### src/rtl/rf_pkg.sv
// rf_pkg: shared defaults and reset-value helper for the multiport register file
package rf_pkg;
    localparam int RF_DATA_W = 32;
    localparam int RF_ADDR_W = 5;
    localparam int RF_NUM_RD = 2;

    function automatic int unsigned rf_reset_value(input int unsigned idx, input bit init_index);
        return init_index ? idx : 0;
    endfunction
endpackage

### src/rtl/rf_scoreboard.sv
// rf_scoreboard: per-register busy bits for pending write-backs, set wins over clear
module rf_scoreboard import rf_pkg::*; #(
    parameter int ADDR_W   = RF_ADDR_W,
    parameter int ZERO_REG = 1
) (
    input  logic                 clk,
    input  logic                 rst,
    input  logic                 we,
    input  logic [ADDR_W-1:0]    waddr,
    input  logic                 rsv_en,
    input  logic [ADDR_W-1:0]    rsv_addr,
    output logic [2**ADDR_W-1:0] busy_nxt,
    output logic                 any_busy
);
    localparam int DEPTH = 2**ADDR_W;

    logic [DEPTH-1:0] busy, set_v, clr_v, zmask;

    always_comb begin
        set_v    = rsv_en ? DEPTH'(1) << rsv_addr : '0;
        clr_v    = we ? DEPTH'(1) << waddr : '0;
        zmask    = (ZERO_REG != 0) ? ~DEPTH'(1) : '1;
        // a same-cycle reservation belongs to a newer instruction, so it survives the clear
        busy_nxt = ((busy & ~clr_v) | set_v) & zmask;
    end

    always_ff @(posedge clk) begin
        if (rst) begin
            busy     <= '0;
            any_busy <= 1'b0;
        end else begin
            busy     <= busy_nxt;
            any_busy <= |busy_nxt;
        end
    end
endmodule

### src/rtl/rf_multiport.sv
// rf_multiport: register file with one write port, NUM_RD bypassed registered read ports and busy scoreboard
module rf_multiport import rf_pkg::*; #(
    parameter int DATA_W     = RF_DATA_W,
    parameter int ADDR_W     = RF_ADDR_W,
    parameter int NUM_RD     = RF_NUM_RD,
    parameter int ZERO_REG   = 1,
    parameter int INIT_INDEX = 0
) (
    input  logic                     clk,
    input  logic                     rst,
    input  logic                     we,
    input  logic [ADDR_W-1:0]        waddr,
    input  logic [DATA_W-1:0]        wdata,
    input  logic                     rsv_en,
    input  logic [ADDR_W-1:0]        rsv_addr,
    input  logic [NUM_RD-1:0]        rd_en,
    input  logic [NUM_RD*ADDR_W-1:0] raddr,
    output logic [NUM_RD*DATA_W-1:0] rdata,
    output logic [NUM_RD-1:0]        rd_busy,
    output logic                     any_busy
);
    localparam int DEPTH = 2**ADDR_W;

    logic [DATA_W-1:0] mem [DEPTH];
    logic [DEPTH-1:0]  busy_nxt;
    logic              wr_ok;

    assign wr_ok = we && !(ZERO_REG != 0 && waddr == '0);

    rf_scoreboard #(.ADDR_W(ADDR_W), .ZERO_REG(ZERO_REG)) u_sb (
        .clk(clk),
        .rst(rst),
        .we(we),
        .waddr(waddr),
        .rsv_en(rsv_en),
        .rsv_addr(rsv_addr),
        .busy_nxt(busy_nxt),
        .any_busy(any_busy)
    );

    always_ff @(posedge clk) begin
        if (rst) begin
            for (int j = 0; j < DEPTH; j++)
                mem[j] <= DATA_W'(rf_reset_value(j, INIT_INDEX != 0));
        end else if (wr_ok) begin
            mem[waddr] <= wdata;
        end
    end

    for (genvar p = 0; p < NUM_RD; p++) begin : g_rd
        logic [ADDR_W-1:0] a;
        logic [DATA_W-1:0] d, q;
        logic              b;
        always_comb begin
            a = raddr[p*ADDR_W +: ADDR_W];
            d = (ZERO_REG != 0 && a == '0) ? '0 : (wr_ok && waddr == a) ? wdata : mem[a];
        end
        always_ff @(posedge clk) begin
            if (rst) begin
                q <= '0;
                b <= 1'b0;
            end else if (rd_en[p]) begin
                q <= d;
                b <= busy_nxt[a];
            end
        end
        assign rdata[p*DATA_W +: DATA_W] = q;
        assign rd_busy[p] = b;
    end
endmodule

### config.mk
export PLATFORM = ihp-sg13g2
export DESIGN_NAME = rf_multiport
export DESIGN_NICKNAME = d
export VERILOG_FILES = /design/src/rtl/rf_pkg.sv /design/src/rtl/rf_scoreboard.sv /design/src/rtl/rf_multiport.sv
export SDC_FILE = /design/constraint.sdc
export NUM_CORES = 2
export LEC_CHECK = 0
export ABC_AREA = 1
export BUFFER_PORTS_ARGS = -buffer_cell sg13g2_buf_2
export CORE_MARGIN = 24
export CORE_UTILIZATION = 45
export DETAILED_ROUTE_END_ITERATION = 8
export SLEW_MARGIN = 20
export SYNTH_ARGS = -nofsm -noshare
export SYNTH_HDL_FRONTEND = slang
export SYNTH_HIERARCHICAL = 1
export SYNTH_SLANG_ARGS = --single-unit
### constraint.sdc
create_clock -name clk -period 1.3 [get_ports clk]
set_input_delay 0.26 -clock clk [delete_from_list [all_inputs] [get_ports clk]]
set_output_delay 0.26 -clock clk [all_outputs]
set_load 0.05 [all_outputs]
==> impl_metrics.tcl <==
set metrics [dict create \
    avgSynthCellArea_um2 14.2 \
    numPortBuffers 124 \
    ctsHoldBuffers 0 \
    place_hpwl_um 323000 \
    rsz0062_at_grt "yes" \
    final_cell_mix "nand2_1, o21ai_1, tiehi, buf_1, dfrbpq_1" \
    timing.final.ws_setup_ns -0.125 \
    drv_slew 0 \
    vias 72300 \
    antenna_found_initial 1 \
    syn_to_final_growth_pct 28.8 \
    overflow 0 \
    worst-r2r-setup-slack_ns -0.04 \
    grt_max_degree 17 \
    reg2reg_depth 9 \
    vdd_ir_drop_max_uv 35000 \
    power_mw 89.0 \
    track_usage_pct 15.6 \
    die_area_mm2 0.327 \
    critPathArrivalTime_ns 1.72 \
    status "finished with violations" \
    ys_types 33 \
    drt-total-wl_um 410000 \
    use_metal2_pct 35.7 \
    timing.rr.start "mem[14][30]" \
    fin_nets 11600 \
    gp_congestion 0.556 \
    fp-row-count 137 \
    hold_ws_ns 0.150 \
    drtIter0Drc 6759 \
    setup_viol 107 \
    ant_nets 0 \
    cp-endpoint "g_rd[1].q[29]" \
    coreArea_mm2 0.271 \
    grt_pass1_wl_um 575000 \
    period_share_pct 110 \
    p_leak_nw 8090 \
    post-route-util_pct 58.7 \
    pre_cts_ws_ns -0.971 \
    detail_route.first_pass.iterations 5 \
    htreeDepth 5 \
    clkSinkCount 1090 \
    min_period_ns 1.43 \
    die_y_um 572 \
    synth_seq_cells 1090 \
    cts_root_buffer "buf_16" \
    relSlewSlack_pct 82.5 \
    yosys_warnings 4 \
    ios 125 \
    holdCritPathClass "input port to register" \
    nWellTaps 0 \
    clkTransAtPathRegs_ns 0.03 \
    r2r-end "g_rd[1].q[30]" \
    wl_per_cell_um 35.5 \
    cellPowerDensity_mw_per_mm2 559 \
    synth_area_mm2 0.124 \
    remaining_drc_errors 0 \
    drv_cap 0 \
    vias_per_cell 6.26 \
    n_antenna_cell 0 \
    layout-drive-gt1-share_pct 23.0 \
    layout_commonest_cell "nand2_1" \
    fanout_violations 1 \
    crit_path_start "raddr[7]" \
    grt_pass1_vias 68300 \
    cts_buffers 186 \
    finalHoldViolCount 0 \
    violations "fanout limit, setup timing" \
    gr-usage-metal4_pct 2.82 \
    cts_tree "built" \
    metal3_usage_pct 24.9 \
    busiest_layer "Metal2" \
    clk_latency_ns 0.44 \
    required_ns 1.59 \
    cp-end-kind "register" \
    yosys.area.top_type_share_pct 43.2 \
    clock_skew_ns 0.0205 \
    worst_pin_slew_ns 0.439 \
    yosysSeqAreaShare_pct 43.2 \
    synthCells 8720 \
    criticalPathCategory "input port to register" \
    fmax_ghz 0.702 \
    initial_utilization_pct 45.6 \
    synth_area_leaders "dfrbpq_1, nand2_1, o21ai_1" \
    cp_max_fo 8 \
    die_w_um 572 \
    start_kind "input port" \
    synth_top_cell_by_area "dfrbpq_1" \
    clock_path_buffers 4 \
]
-- cells by family after synthesis --
| family | Yosys count | share of synthesized area (%) |
|---|---|---|
| buf+inv | 1390 | 13.1 |
| mux | 10 | 0.147 |
| compound gates | 2378 | 17.6 |
| simple gates | 3840 | 25.9 |
| flops | 1090 | 43.2 |
| other cells | 3 | 0.0176 |
| xor+xnor | 9 | 0.106 |
-- cell type report --
class | instances | area [um^2]
Clock buffer | 196 | 8890
Fill cell | 14700 | 112000
Inverter | 574 | 3370
Multi-Input combinational cell | 6237 | 55900
Sequential cell | 1090 | 53500
Tie cell | 1091 | 7920
Timing Repair Buffer | 2361 | 29600
-- repair_timing --
item,4_1_cts,5_1_grt
pin swaps,56,115
endpoints found under the hold margin,0,0
gates resized for setup,220,367
setup endpoints to repair,120,371
setup buffers,29,47
-- sequential cells by signal (all words and copies together), names as in the netlist --
| signal | cells |
|---|---|
| mem | 992 |
| g_rd.q | 64 |
| u_sb/busy | 31 |
| g_rd.b | 2 |
| u_sb/any_busy | 1 |
-- Yosys cell counts --
cell,instances
a21o_1,4
a21oi_1,805
a221oi_1,6
a22oi_1,56
and2_1,31
buf_1,166
buf_16,78
buf_2,265
buf_4,169
buf_8,138
dfrbpq_1,1090
inv_1,538
inv_2,10
inv_4,26
mux2_1,10
nand2_1,1893
nand2_2,506
nand2b_1,270
nand2b_2,1
nand3_1,639
nand3b_1,5
nand4_1,2
nor2_1,283
nor2_2,36
nor2b_1,112
nor2b_2,3
nor3_1,45
nor3_2,11
nor4_1,3
o21ai_1,1507
tiehi,2
tielo,1
xor2_1,9
-- metal layers --
| metal | vias up | wire length [um] |
|---|---|---|
| Metal1 | 33900 | - |
| Metal2 | 33800 | 184000 |
| Metal3 | 4431 | 178000 |
| Metal4 | 166 | 45300 |
| Metal5 | - | 2540 |
-- through the flow --
step                      TNS [ns]  std cells  cell area, um^2
final                        -7.12      11500           159000
after CTS                   -0.249      11500           157000
after detailed placement   -479.30      11300           147000
after floorplan             -51.20       9808           133000
after global routing         -1.88      11500           159000
after global placement     -453.93      11300           147000
-- worst min path at each step --
stage / slack (ns) / from / to / cells past startpoint
floorplan: 0.27 / mem[6][15] / mem[6][15] / 2
global placement: 0.28 / mem[30][14] / mem[30][14] / 2
detailed placement: 0.28 / mem[1][6] / mem[1][6] / 2
CTS: 0.001 / wdata[30] / g_rd[0].q[30] / 5
global route: 0.02 / rd_en[1] / g_rd[1].b / 4
finish: 0.15 / wdata[9] / g_rd[0].q[9] / 5
-- worst max-delay path, stage by stage --
cell and delay, ns:
buf_8 0.07, buf_2 0.16, buf_1 0.20, buf_2 0.17, buf_1 0.21, a21oi_1 0.07, o21ai_1 0.05, nand3_1 0.10
nand3_1 0.07, nand2_1 0.12, nand2_1 0.06, nand2_1 0.05, nand2_1 0.04, a21oi_1 0.07
-- report_power, final --
part	internal, mW	switching (mW)
clock	21.9	11.5
sequential	45.9	0.204
combinational	3.48	5.94
No activity file was read; power rests on OpenSTA's default activity.
